==> config.mk <==
export PLATFORM = asap7
export DESIGN_NAME = mux2_rr_arbiter
export DESIGN_NICKNAME = d
export VERILOG_FILES = /design/src/rtl/mux2_rr_arbiter_pkg.sv /design/src/rtl/mux2_out_reg.sv /design/src/rtl/mux2_rr_arbiter.sv
export SDC_FILE = /design/constraint.sdc
export NUM_CORES = 1
export LEC_CHECK = 0
export BUFFER_PORTS_ARGS = -buffer_cell BUFx2_ASAP7_75t_R
export CORE_UTILIZATION = 57
export CORNER = TC
export DETAILED_ROUTE_END_ITERATION = 10
export HOLD_SLACK_MARGIN = 12.0
export MAX_ROUTING_LAYER = M5
export PLACE_DENSITY = 0.86
export SLEW_MARGIN = 20
export SYNTH_ARGS = -nofsm -noshare
export SYNTH_HDL_FRONTEND = slang
export SYNTH_HIERARCHICAL = 1
export SYNTH_MINIMUM_KEEP_SIZE = 0
export SYNTH_SLANG_ARGS = --single-unit
==> constraint.sdc <==
# times in ps, capacitances in fF
create_clock -name clk -period 570 [get_ports clk]
set_clock_uncertainty 20 [all_clocks]
set_input_delay 114 -clock clk [delete_from_list [all_inputs] [get_ports clk]]
set_output_delay 114 -clock clk [all_outputs]
set_load 2 [all_outputs]
==> src/rtl/mux2_rr_arbiter_pkg.sv <==
// Shared definitions for the two-source round-robin burst arbiter:
// FSM state encoding and parameter defaults.
package mux2_rr_arbiter_pkg;

    localparam int W_DEFAULT         = 8;
    localparam int BURST_MAX_DEFAULT = 4;

    // Wide enough for a beat counter up to the largest supported burst (16).
    localparam int CNT_W = 5;

    typedef enum logic [1:0] {
        IDLE  = 2'd0,
        LOCK0 = 2'd1,
        LOCK1 = 2'd2
    } state_t;

endpackage

==> src/rtl/mux2_out_reg.sv <==
// Single-entry output register: loads a beat with its source and last flag,
// and drains when the consumer accepts it with nothing new arriving.
module mux2_out_reg #(
    parameter int W = 8
) (
    input  logic         clk,
    input  logic         rst,
    input  logic         load,
    input  logic         drain,
    input  logic [W-1:0] data,
    input  logic         src,
    input  logic         last,
    output logic         valid,
    output logic [W-1:0] q_data,
    output logic         q_src,
    output logic         q_last
);

    // NOTE: registers use non-blocking assignments so every flop samples
    // pre-edge values, regardless of statement or process order.
    always_ff @(posedge clk or posedge rst) begin
        if (rst) begin
            valid  <= 1'b0;
            q_data <= '0;
            q_src  <= 1'b0;
            q_last <= 1'b0;
        end else if (load) begin
            valid  <= 1'b1;
            q_data <= data;
            q_src  <= src;
            q_last <= last;
        end else if (drain) begin
            valid  <= 1'b0;
        end
    end

endmodule

==> src/rtl/mux2_rr_arbiter.sv <==
// Two-source round-robin arbiter with burst locking: a grant lasts until the
// source marks last or BURST_MAX beats have passed, then priority flips.
module mux2_rr_arbiter
    import mux2_rr_arbiter_pkg::*;
#(
    parameter int W         = W_DEFAULT,
    parameter int BURST_MAX = BURST_MAX_DEFAULT
) (
    input  logic           clk,
    input  logic           rst,
    input  logic [1:0]     in_valid,
    input  logic [2*W-1:0] in_data,
    input  logic [1:0]     in_last,
    output logic [1:0]     in_ready,
    output logic           out_valid,
    output logic [W-1:0]   out_data,
    output logic           out_src,
    output logic           out_last,
    input  logic           out_ready,
    output logic           sel
);

    localparam logic [CNT_W-1:0] LAST_BEAT = CNT_W'(BURST_MAX - 1);

    state_t           state, state_nxt;
    logic             prio, prio_nxt;
    logic             sel_nxt;
    logic [CNT_W-1:0] cnt, cnt_nxt;

    logic             g;
    logic             locked;
    logic             can_load;
    logic             xfer;
    logic             rel;
    logic [W-1:0]     mux_data;

    assign g        = (state == LOCK1);
    assign locked   = (state != IDLE);
    assign can_load = !out_valid || out_ready;

    // NOTE: every output of a combinational block gets a default first, so
    // no path leaves it unassigned and no latch is inferred.
    always_comb begin
        in_ready = 2'b00;
        if (locked) in_ready[g] = can_load;
    end

    assign xfer = locked && in_valid[g] && in_ready[g];
    assign rel  = xfer && (in_last[g] || cnt == LAST_BEAT);

    assign mux_data = sel ? in_data[W +: W] : in_data[0 +: W];

    always_ff @(posedge clk or posedge rst) begin
        if (rst) begin
            state <= IDLE;
            prio  <= 1'b0;
            sel   <= 1'b0;
            cnt   <= '0;
        end else begin
            state <= state_nxt;
            prio  <= prio_nxt;
            sel   <= sel_nxt;
            cnt   <= cnt_nxt;
        end
    end

    always_comb begin
        state_nxt = state;
        prio_nxt  = prio;
        sel_nxt   = sel;
        cnt_nxt   = cnt;
        unique case (state)
            IDLE: begin
                cnt_nxt = '0;
                unique case (in_valid)
                    2'b01: begin
                        state_nxt = LOCK0;
                        sel_nxt   = 1'b0;
                    end
                    2'b10: begin
                        state_nxt = LOCK1;
                        sel_nxt   = 1'b1;
                    end
                    2'b11: begin
                        state_nxt = prio ? LOCK1 : LOCK0;
                        sel_nxt   = prio;
                    end
                    default: ;
                endcase
            end
            LOCK0, LOCK1: begin
                if (xfer) cnt_nxt = cnt + CNT_W'(1);
                if (rel) begin
                    state_nxt = IDLE;
                    prio_nxt  = ~g;
                end
            end
            default: state_nxt = IDLE;
        endcase
    end

    mux2_out_reg #(
        .W (W)
    ) u_out_reg (
        .clk    (clk),
        .rst    (rst),
        .load   (xfer),
        .drain  (out_ready),
        .data   (mux_data),
        .src    (g),
        .last   (rel),
        .valid  (out_valid),
        .q_data (out_data),
        .q_src  (out_src),
        .q_last (out_last)
    );

endmodule

# Word-level counts from Yosys, hierarchy flattened
# Index checks and enable logic that the tools add are counted.
# Widths: inputs -> output; s select.
[word_totals] latchBits=0 ram_bits=0 output_inout_bits=14 mem_count=0 input_bits=23 ff_bits=20 romBits=0
[classes] n_eq_ne=9 shift=0 n_bitwise=2 div_mod_pow=0 mux=19 addsub=1 magnitude_cmp=2 multipliers=0 reduce_logical=17
[ops] cell="$pmux 5 s2" n=1
[ops] cell="$mux 1" n=9
[ops] cell="$mux 8" n=1
[ops] cell="$reduce_and 2->1" n=4
[ops] cell="$eq 2x2->1 const B" n=3
[ops] cell="$mux 2" n=3
[ops] cell="$pmux 2 s3" n=1
[ops] cell="$reduce_bool 2->1" n=3
[ops] cell="$add 5x1->5 const B" n=1
[ops] cell="$eq 5x2->1 const B" n=1
[ops] cell="$mux 5" n=1
[ops] cell="$eq 2x1->1 const B" n=2
[ops] cell="$logic_and 1x1->1" n=4
[ops] cell="$ne 4x1->1 const B" n=1
[ops] cell="$pmux 2 s2" n=1
[ops] cell="$pmux 1 s3" n=1
[ops] cell="$reduce_bool 3->1" n=1
[ops] cell="$and 2x2->2" n=1
[ops] cell="$logic_not 2->1" n=1
[ops] cell="$logic_or 1x1->1" n=2
[ops] cell="$lt 1x2->1 const B" n=1
[ops] cell="$ne 2x1->1 const B" n=1
[ops] cell="$ne 2x2->1 const B" n=1
[ops] cell="$reduce_or 2->1" n=1
[ops] cell="4 further kinds" n=4

# Depth between registers and ports, before layout
# Gate-level depths: netlist of the first run.
[logic_depth] word_depth=13 depth_mapped=8

# Modules after synthesis
# Netlist of the first run, hierarchy kept.
[by_module_without_submodules] mod="mux2_rr_arbiter" area_per_inst_um2=10.177 n_inst=1 seq_area_each_um2=3.412 cells_per_inst=83
[by_module_without_submodules] mod="mux2_out_reg" area_per_inst_um2=7.173 n_inst=1 seq_area_each_um2=4.170 cells_per_inst=48

# Worst setup path after synthesis of the first run
# OpenSTA, ideal clock, no wires.
[synth_timing] path_type="input to output" from="input port out_ready" to="output port in_ready[0]" arrival_time_ps=174.2 path_buffers=0 setup_slack_ps=261.8 stages=3 cell_sequence="INVx1 -> NAND2x1 -> AND2x2"
[synth_between] elab_chain_len=3
[synth_lines] item="start: declaration" line_no="mux2_rr_arbiter.sv:19" source="input logic out_ready,"
[synth_lines] item="$logic_or 1x1->1" line_no="mux2_rr_arbiter.sv:39" source="assign can_load = !out_valid || out_ready;"
[synth_lines] item="$and 2x2->2 (no line)"
[synth_lines] item="$mux 2" line_no="mux2_rr_arbiter.sv:45" source="if (locked) in_ready[g] = can_load;"
[synth_lines] item="end: declaration" line_no="mux2_rr_arbiter.sv:14" source="output logic [1:0] in_ready,"
# No other way between the ends.

# Final worst setup path of the first run
[layout_timing] from="register state[1]" to="output port in_ready[1]"
[layout_between] elab_chain_len=7
[layout_lines] item="start: declaration" line_no="mux2_rr_arbiter.sv:25" source="state_t state, state_nxt;"
[layout_lines] item="start signal: assignment" line_no="mux2_rr_arbiter.sv:60" source="state <= state_nxt;"
[layout_lines] item="$eq 2x2->1 (*)" line_no="mux2_rr_arbiter.sv:37" source="assign g = (state == LOCK1);"
[layout_lines] item="net g" line_no="mux2_rr_arbiter.sv:30" source="logic g;"
[layout_lines] item="$lt 1x2->1 (not written as such) / $ge 1x1->1 (equally long branches)" line_no="mux2_rr_arbiter.sv:45"
[layout_lines] item="$logic_and 1x1->1 (not written as such)" line_no="mux2_rr_arbiter.sv:45"
[layout_lines] item="$mux 1 (not written as such)" line_no="mux2_rr_arbiter.sv:45"
[layout_lines] item="$demux 1 s1 (*)" line_no="mux2_rr_arbiter.sv:45"
[layout_lines] item="$and 2x2->2 (no line) (*)"
[layout_lines] item="$mux 2 (*)" line_no="mux2_rr_arbiter.sv:45"
# The timed path passes the listed nets; every way through them passes the cells marked *.

==> results of run 1 <==
## power by group
| part | internal (W) | switching (W) |
|---|---|---|
| sequential | 0.0000642 | 0.0000200 |
| combinational | 0.0000631 | 0.0000596 |
| clock | 0.00000552 | 0.0000120 |
| total | 0.000133 | 0.0000916 |
## final cells by class
class                      count  area share
inverter                      23      0.0531
timing repair buffer          36       0.122
sequential                    20       0.354
tap                           40      0.0544
tie                           20      0.0408
multi-input combinational     81       0.365
clock buffer                   3      0.0102
## worst paths after layout
path | from | to | slack [ps] | cells past startpoint
worst max register to register | state[1] | u_out_reg/q_src | 277 | 6
worst min register to register | u_out_reg/valid | u_out_reg/valid | 38 | 1
max in group asynchronous | rst | u_out_reg/q_data[1] | 442 | 2
worst max-delay path | state[1] | in_ready[1] | 207 | 4
worst min-delay path | u_out_reg/valid | u_out_reg/valid | 38 | 1
min in group asynchronous | rst | sel | 60 | 2
## cells in the final DEF (no fill, tap or decap)
master / Yosys / layout
BUFx2: 1 / 39
DFFASRHQNx1: 20 / 20
TIEHIx1: 2 / 20
INVx1: 19 / 19
AND2x2: 15 / 15
NAND2x1: 15 / 15
OA21x2: 13 / 13
AO21x1: 12 / 12
OAI21x1: 4 / 4
AO32x1: 3 / 3
AND3x1: 3 / 3
OR3x1: 3 / 3
INVx4: 2 / 2
OA211x2: 2 / 2
NOR2x1: 2 / 2
AND4x1: 2 / 2
AO21x2: 2 / 2
AND3x4: 1 / 1
INVx2: 1 / 1
OR2x2: 1 / 1
NAND2x2: 1 / 1
AND5x1: 1 / 1
AOI21x1: 1 / 1
INVx3: 1 / 1
## flip-flops by register name (all words and copies together), names as in the netlist
register          cells
u_out_reg/q_src       1
u_out_reg/q_last      1
cnt                   5
prio                  1
u_out_reg/q_data      8
u_out_reg/valid       1
sel                   1
state                 2
## routing by layer
layer,GRT usage,vias up,routed length [um]
M1,-,506,-
M2,0.148,632,108
M3,0.149,82,154
M4,0.0187,27,26
M5,0.0360,0,25
M6,-,0,0
M7,-,-,0
## kinds of logic after synthesis
family,synth area share
flops,0.437
compound gates,0.216
buf+inv,0.107
simple gates,0.235
other cells,0.00504
## metrics by stage
stage,power (W),setup slack [ps],utilization
finish,0.000224,207,0.728
global route,0.000233,198,0.728
CTS,0.000225,206,0.728
detailed placement,0.000209,220,0.720
global placement,0.000206,220,0.720
floorplan,0.000192,262,-
## Yosys cell counts
| master | number |
|---|---|
| AND2x2 | 15 |
| AND3x1 | 3 |
| AND3x4 | 1 |
| AND4x1 | 2 |
| AND5x1 | 1 |
| AO21x1 | 12 |
| AO21x2 | 2 |
| AO32x1 | 3 |
| AOI21x1 | 1 |
| BUFx12f | 1 |
| BUFx2 | 1 |
| BUFx3 | 1 |
| BUFx6f | 2 |
| DFFASRHQNx1 | 20 |
| INVx1 | 19 |
| INVx2 | 1 |
| INVx3 | 1 |
| INVx4 | 2 |
| NAND2x1 | 15 |
| NAND2x2 | 1 |
| NOR2x1 | 2 |
| OA211x2 | 2 |
| OA21x2 | 13 |
| OAI21x1 | 4 |
| OR2x2 | 1 |
| OR3x1 | 3 |
| TIEHIx1 | 2 |
## worst reg2reg max path: stages, from the launching register on
cell and delay, ps:
DFFASRHQNx1 96, INVx4 20, AND3x4 33, OA21x2 31, INVx3 30, NAND2x1 24, OA21x2 24
==> flow_metrics.tcl, run 1 <==
set metrics [dict create \
    dpl.hpwl_um 265 \
    hold_buffers 0 \
    placed_cell_area_um2 21.2 \
    die_w_um 7.52 \
    cp_max_fo 8 \
    wl_per_cell_um 1.41 \
    report.final.slew_viol_count 0 \
    setup_violations 0 \
    htreeDepth 1 \
    drt_first_iter_violations 26 \
    vdd_drop_max_uv 5410 \
    synth_top_area_cell "DFFASRHQNx1" \
    initial_utilization 0.589 \
    final-seq-area_um2 7.58 \
    crit_type "register to output port" \
    gp_congestion 0.521 \
    clock.fmax_ghz 2.75 \
    cts.reportedPaths.clkPinSlew_ps 32 \
    drtAntennaViolNets 0 \
    track_usage 0.0936 \
    route.vias.total 1247 \
    routed_wl_um 314 \
    rows 20 \
    area_delta_synth_final_pct 23.5 \
    synth_top_area_share 0.437 \
    required_ps 436 \
    powerDensity_mw_per_mm2 10500 \
    hold_ws_ps 37.9 \
    fin_setup_tns_ps 0 \
    nNetsFinal 208 \
    cpMostUsedCell "AND2x2" \
    crit_arrival_ps 229 \
    finalCritPeriodShare 0.637 \
    cap_violations 0 \
    rsz0062_at_grt "no" \
    p_leak_nw 14.4 \
    outcome "finished clean" \
    port-buffer-count 36 \
    pin_count 37 \
    synthesis.area_um2 17.4 \
    multiInputGateArea_um2 7.83 \
    worstSetupStartpointType "register" \
    diodes 0 \
    max_stage_delay_ps 96 \
    die_area_um2 56.5 \
    worstMarginPinSlew_ps 93.2 \
    dpl.cell_count 220 \
    detail_route.vias_per_cell 5.59 \
    synth_cells 131 \
    core_um2 29.5 \
    yosysWarnings 33 \
    yosys_register_bits 20 \
    synth_cell_types 27 \
    tritoncts "built" \
    finalHoldViolCount 0 \
    yosysSeqAreaShare 0.437 \
    clock_latency_ps 46 \
    die_y_um 7.52 \
    relSlewSlack 0.709 \
    crit_buf_inv 2 \
    grt_max_degree 22 \
    cts.repair.resized 0 \
    drc 0 \
    critPathTopFamily "flip-flops" \
    clkSinkCount 20 \
    cp_cell_sequence "INVx4, AND2x2, AND2x2, BUFx2" \
    post-cts-setup-buffers 0 \
    final_area_um2 21.4 \
    synth.top_cells.by_area "DFFASRHQNx1 (44%), OA21x2 (7.6%), AND2x2 (7.6%)" \
    nFillCells 162 \
    clockBufferDepth 2 \
    clockRootBuffer "BUFx2" \
    cts_buffers 3 \
    avgSynthCellArea_um2 0.132 \
    dr.pass1.iters 2 \
    hold_class "register to register" \
    grt_pass1_vias 1305 \
    grt_overflow 0 \
    cp_slowest_cell "DFFASRHQNx1" \
    grt_pass1_wl_um 539 \
    critPathCaptureType "output port" \
    drive_above_1_share 0.426 \
    fin_cells 223 \
    period_needed_ps 363 \
]
Note: power is estimated with default switching activity, not from simulation.
==> inputs of run 2 (changes only) <==
--- a/config.mk
+++ b/config.mk
@@ -6,12 +6,12 @@
 export NUM_CORES = 1
 export LEC_CHECK = 0
 export BUFFER_PORTS_ARGS = -buffer_cell BUFx2_ASAP7_75t_R
-export CORE_UTILIZATION = 57
+export CORE_UTILIZATION = 48
 export CORNER = TC
 export DETAILED_ROUTE_END_ITERATION = 10
 export HOLD_SLACK_MARGIN = 12.0
 export MAX_ROUTING_LAYER = M5
-export PLACE_DENSITY = 0.86
+export PLACE_DENSITY = 0.78
 export SLEW_MARGIN = 20
 export SYNTH_ARGS = -nofsm -noshare
 export SYNTH_HDL_FRONTEND = slang
==> constraint.sdc (replaced) <==
# times in ps, capacitances in fF
create_clock -name clk -period 306 [get_ports clk]
set_clock_uncertainty 20 [all_clocks]
set_input_delay 61.2 -clock clk [delete_from_list [all_inputs] [get_ports clk]]
set_output_delay 61.2 -clock clk [all_outputs]
set_load 2 [all_outputs]
==> run 2 against run 1 <==
  * Cell area rose by 3.3%
  * Clock power rose by 82%
  * Critical path depth did not move
  * Worst setup slack got worse by 200 ps
  * Core utilization fell by 7.1 points
  * Global-route usage fell by 0.96 points
  * Non-clock buffer count rose by 7
  * Wire length rose by 0.32%
  * Highest routed layer unchanged
==> flow_metrics.tcl, run 2 (same netlist as run 1, synthesis figures left out) <==
set metrics [dict create \
    p_leak_nw 15.2 \
    gp_congestion 0.502 \
    r2r-end "u_out_reg/q_data[1]" \
    clock_latency_ps 46 \
    switchingPower_w 0.000172 \
    final_cell_mix "BUFx2 (41), DFFASRHQNx1 (20), TIEHIx1 (20), INVx1 (19), NAND2x1 (15)" \
    clock.fmax_ghz 3.38 \
    drt_first_iter_violations 20 \
    grt_pass1_vias 1307 \
    pin_count 37 \
    die_y_um 8.01 \
    placed_cell_area_um2 21.5 \
    setup_violations 0 \
    reg2reg_depth 6 \
    nNetsFinal 215 \
    die_area_um2 64.2 \
    r2r-start "state[0]" \
    rsz0062_at_grt "no" \
    diodes 0 \
    dpl.hpwl_um 262 \
    fin_ws_ps 10.1 \
    final_common_cell "BUFx2" \
    wl_per_cell_um 1.36 \
    detail_route.vias_per_cell 5.57 \
    place_ws_ps 36.8 \
    largest_reg_flops 8 \
    worstMarginPinSlew_ps 94.7 \
    hold_class "primary input to register" \
    crit_type "register to output port" \
    cp_slowest_cell "DFFASRHQNx1" \
    fin_setup_tns_ps 0 \
    top_regs "u_out_reg/q_data x8, cnt x5, state x2" \
    port-buffer-count 36 \
    htreeDepth 1 \
    final_area_um2 22.1 \
    swShare 0.399 \
    p_int_w 0.000259 \
    grt_max_degree 22 \
    rows 21 \
    clockRootBuffer "BUFx2" \
    endpoint "in_ready[1]" \
    finalHoldViolCount 0 \
    power_w 0.000431 \
    vdd_drop_max_uv 4780 \
    routed_wl_um 315 \
    required_ps 225 \
    cp_cell_sequence "BUFx3, AND2x4, AND2x2, BUFx2" \
    crit_arrival_ps 215 \
    core_um2 33.7 \
    outcome "finished clean" \
    regMostFlops "u_out_reg/q_data" \
    powerDensity_mw_per_mm2 19500 \
    clkPwrFrac 0.074 \
    relSlewSlack 0.704 \
    cap_violations 0 \
    track_usage 0.0840 \
    clockBufferDepth 2 \
    startpoint "state[0]" \
    dr.pass1.iters 2 \
    r2r_setup_slack_ps 35 \
    grt_pass1_wl_um 551 \
    initial_utilization 0.515 \
    cts_buffers 3 \
    p_comb_frac 0.575 \
    die_w_um 8.01 \
    report.final.slew_viol_count 0 \
    finalCritPeriodShare 0.967 \
    area_delta_synth_final_pct 27.6 \
    grt_overflow 0 \
    critPathCaptureType "output port" \
    route.vias.total 1292 \
    cts.reportedPaths.clkPinSlew_ps 33 \
    cp_max_fo 6 \
    worstSetupStartpointType "register" \
    clkSinkCount 20 \
    tritoncts "built" \
    period_needed_ps 296 \
    hold_ws_ps 16.4 \
    seq_power_share 0.351 \
    drc 0 \
    drive_above_1_share 0.447 \
    drtAntennaViolNets 0 \
    max_stage_delay_ps 75 \
]
==> run 2: changes by cell type in the layout (fill, tap and decap cells not counted), sizes merged <==
cell  delta
BUF      +7
==> run 2: cell type report <==
type,instances,area [um^2]
fillers,200,11.5
flip-flops and latches,20,7.58
well taps,42,1.22
inverters,23,1.14
multi-input cells,81,7.89
clock buffers,3,0.219
tie cells,20,0.875
repair buffers,43,3.21
==> run 2: worst min path at each step <==
| stage | depth (start not counted) | startpoint | to | slack, ps |
|---|---|---|---|---|
| 2_1_floorplan | 1 | u_out_reg/valid | u_out_reg/valid | 35 |
| 6_report | 3 | out_ready | u_out_reg/valid | 16 |
| 3_5_place_dp | 1 | u_out_reg/valid | u_out_reg/valid | 37 |
| 4_1_cts | 3 | out_ready | u_out_reg/valid | 15 |
| 5_1_grt | 3 | out_ready | u_out_reg/valid | 15 |
| 3_3_place_gp | 1 | u_out_reg/valid | u_out_reg/valid | 37 |
==> run 2: power by group through the flow <==
stage	clock (W)	combinational [W]	sequential (W)
finish	0.0000319	0.000248	0.000151
global route	0.0000347	0.000261	0.000154
CTS	0.0000331	0.000243	0.000152
detailed placement	0	0.000242	0.000155
global placement	0	0.000239	0.000154
floorplan	0	0.000213	0.000144
==> run 2: per-layer routing <==
metal,wire length [um],global-route usage,vias to the layer above
M1,-,-,520
M2,118,0.137,681
M3,158,0.128,62
M4,14,0.0151,29
M5,24,0.0355,0
M6,0,-,0
M7,0,-,-
==> run 2: critical path: cells and delay by family (launching register included) <==
| kind | cells | cell delay [ps] |
|---|---|---|
| buffers and inverters | 2 | 53 |
| flip-flops | 1 | 75 |
| AND/OR/NAND/NOR | 2 | 41 |
==> run 2: stage by stage <==
stage | util | std cells
2_1_floorplan | - | 149
3_3_place_gp | 0.639 | 225
3_5_place_dp | 0.639 | 225
4_1_cts | 0.650 | 230
5_1_grt | 0.657 | 232
6_report | 0.657 | 232
==> run 2: timing repair <==
item,4_1_cts,5_1_grt
hold buffers,2,0
endpoints found under the setup margin,0,1
endpoints found under the hold margin,12,0
setup buffers,0,2
gates resized for setup,0,1
==> inputs of run 3 (changes only) <==
--- a/config.mk
+++ b/config.mk
@@ -8,10 +8,12 @@
 export BUFFER_PORTS_ARGS = -buffer_cell BUFx2_ASAP7_75t_R
 export CORE_UTILIZATION = 48
 export CORNER = TC
+export CTS_BUF_LIST = BUFx16f_ASAP7_75t_R
 export DETAILED_ROUTE_END_ITERATION = 10
 export HOLD_SLACK_MARGIN = 12.0
 export MAX_ROUTING_LAYER = M5
 export PLACE_DENSITY = 0.78
+export RECOVER_POWER = 25
 export SLEW_MARGIN = 20
 export SYNTH_ARGS = -nofsm -noshare
 export SYNTH_HDL_FRONTEND = slang
==> run 3 against run 2 <==
  * Non-clock buffer count down 4
  * Largest cell class unchanged
  * Cell area up 1.6%
  * Die area stayed put
  * Combinational power shrank 3%
  * Highest routed layer unchanged
  * Count of clock-buffer cells in the layout is the same
  * Critical path depth did not move
==> flow_metrics.tcl, run 3 (same netlist as run 1, synthesis figures left out) <==
set metrics [dict create \
    port-buffer-count 36 \
    critPathCaptureType "output port" \
    hold_end "u_out_reg/valid" \
    cap_violations 0 \
    drt_first_iter_violations 30 \
    die_area_um2 64.2 \
    cts.repair.resized 0 \
    drc 0 \
    worstHoldStart "out_ready" \
    htreeDepth 1 \
    grt_overflow 0 \
    gp_congestion 0.502 \
    initial_utilization 0.515 \
    route.m4.wl_um 13 \
    fin_setup_tns_ps 0 \
    cts_buffers 3 \
    clock.fmax_ghz 3.49 \
    finalCritPeriodShare 0.936 \
    p_leak_nw 16.1 \
    final_common_cell "BUFx2" \
    post-cts-setup-buffers 0 \
    routed_wl_um 313 \
    rows 21 \
    clkSinkCount 20 \
    rsz0062_at_grt "no" \
    powerDensity_mw_per_mm2 21700 \
    tritoncts "built" \
    hold_depth 2 \
    grt_max_degree 22 \
    cp_max_fo 6 \
    clockBufferDepth 2 \
    period_needed_ps 286 \
    startpoint "state[0]" \
    top_regs "u_out_reg/q_data x8, cnt x5, state x2" \
    setup_violations 0 \
    report.final.slew_viol_count 0 \
    relSlewSlack 0.708 \
    power_w 0.000489 \
    dpl.hpwl_um 262 \
    vdd_drop_max_uv 5850 \
    r2r-start "state[1]" \
    drtAntennaViolNets 0 \
    core_um2 33.7 \
    die_y_um 8.01 \
    grt_pass1_wl_um 551 \
    regMostFlops "u_out_reg/q_data" \
    crit_type "register to output port" \
    nNetsFinal 211 \
    r2r-end "u_out_reg/q_data[1]" \
    clock_latency_ps 36 \
    die_w_um 8.01 \
    worstMarginPinSlew_ps 93.5 \
    wl_per_cell_um 1.37 \
    r2r_setup_slack_ps 42 \
    worstSetupStartpointType "register" \
    track_usage 0.0844 \
    dr.pass1.iters 2 \
    hold_buffers 0 \
    required_ps 225 \
    reg2reg_depth 6 \
    route.vias.total 1279 \
    wl_m2_um 120 \
    outcome "finished clean" \
    detail_route.vias_per_cell 5.61 \
    diodes 0 \
    route.m3.wl_um 155 \
    drive_above_1_share 0.435 \
    clockRootBuffer "BUFx16f" \
    final_cell_mix "BUFx2 (36), DFFASRHQNx1 (20), TIEHIx1 (20), INVx1 (19)" \
    hold_class "primary input to register" \
    crit_arrival_ps 205 \
    grt_pass1_vias 1307 \
    cts.reportedPaths.clkPinSlew_ps 10 \
    pin_count 37 \
    finalHoldViolCount 0 \
    largest_reg_flops 8 \
    area_delta_synth_final_pct 29.7 \
]
## run 3: cell count changes in the layout (fill, tap and decap cells not counted), sizes merged
cell,delta
BUF,-4
## run 3: worst max path at each step
stage,to
final,in_ready[1]
after global routing,in_ready[1]
after CTS,in_ready[1]
after detailed placement,u_out_reg/q_data[1]
after global placement,u_out_reg/q_data[1]
after floorplan,u_out_reg/q_data[0]
## run 3: cell type report
| type | instances | area [um^2] |
|---|---|---|
| Clock buffer | 3 | 0.962 |
| Sequential cell | 20 | 7.58 |
| Inverter | 23 | 1.14 |
| Tie cell | 20 | 0.875 |
| Timing Repair Buffer | 39 | 2.89 |
| Fill cell | 194 | 11.2 |
| Multi-Input combinational cell | 81 | 7.83 |
| Tap cell | 42 | 1.22 |
## run 3: metrics by stage
step	cells	util	setup WS, ps	area [um^2]	hold WS, ps
2_1_floorplan	149	-	53.2	18.1	34.9
3_3_place_gp	225	0.639	42.9	21.5	36.7
3_5_place_dp	225	0.639	36.8	21.5	37.0
4_1_cts	228	0.668	18.2	22.5	17.6
5_1_grt	228	0.668	12.8	22.5	17.4
6_report	228	0.668	19.6	22.5	17.1
## run 3: worst max-delay path, stage by stage (launching register included)
cell and delay, ps:
DFFASRHQNx1 70, BUFx3 33, AND2x2 25, AND2x2 20
BUFx2 21
## run 3: layer usage
| layer | share of wire | up-vias | global-route usage |
|---|---|---|---|
| M7 | 0 | - | - |
| M6 | 0 | 0 | - |
| M5 | 0.077 | 0 | 0.0375 |
| M4 | 0.042 | 29 | 0.0157 |
| M3 | 0.50 | 60 | 0.129 |
| M2 | 0.38 | 678 | 0.135 |
| M1 | - | 512 | - |
## run 3: power breakdown
group / switching (W) / internal (W)
combinational: 0.000117 / 0.000124
clock: 0.0000274 / 0.0000678
sequential: 0.0000319 / 0.000121
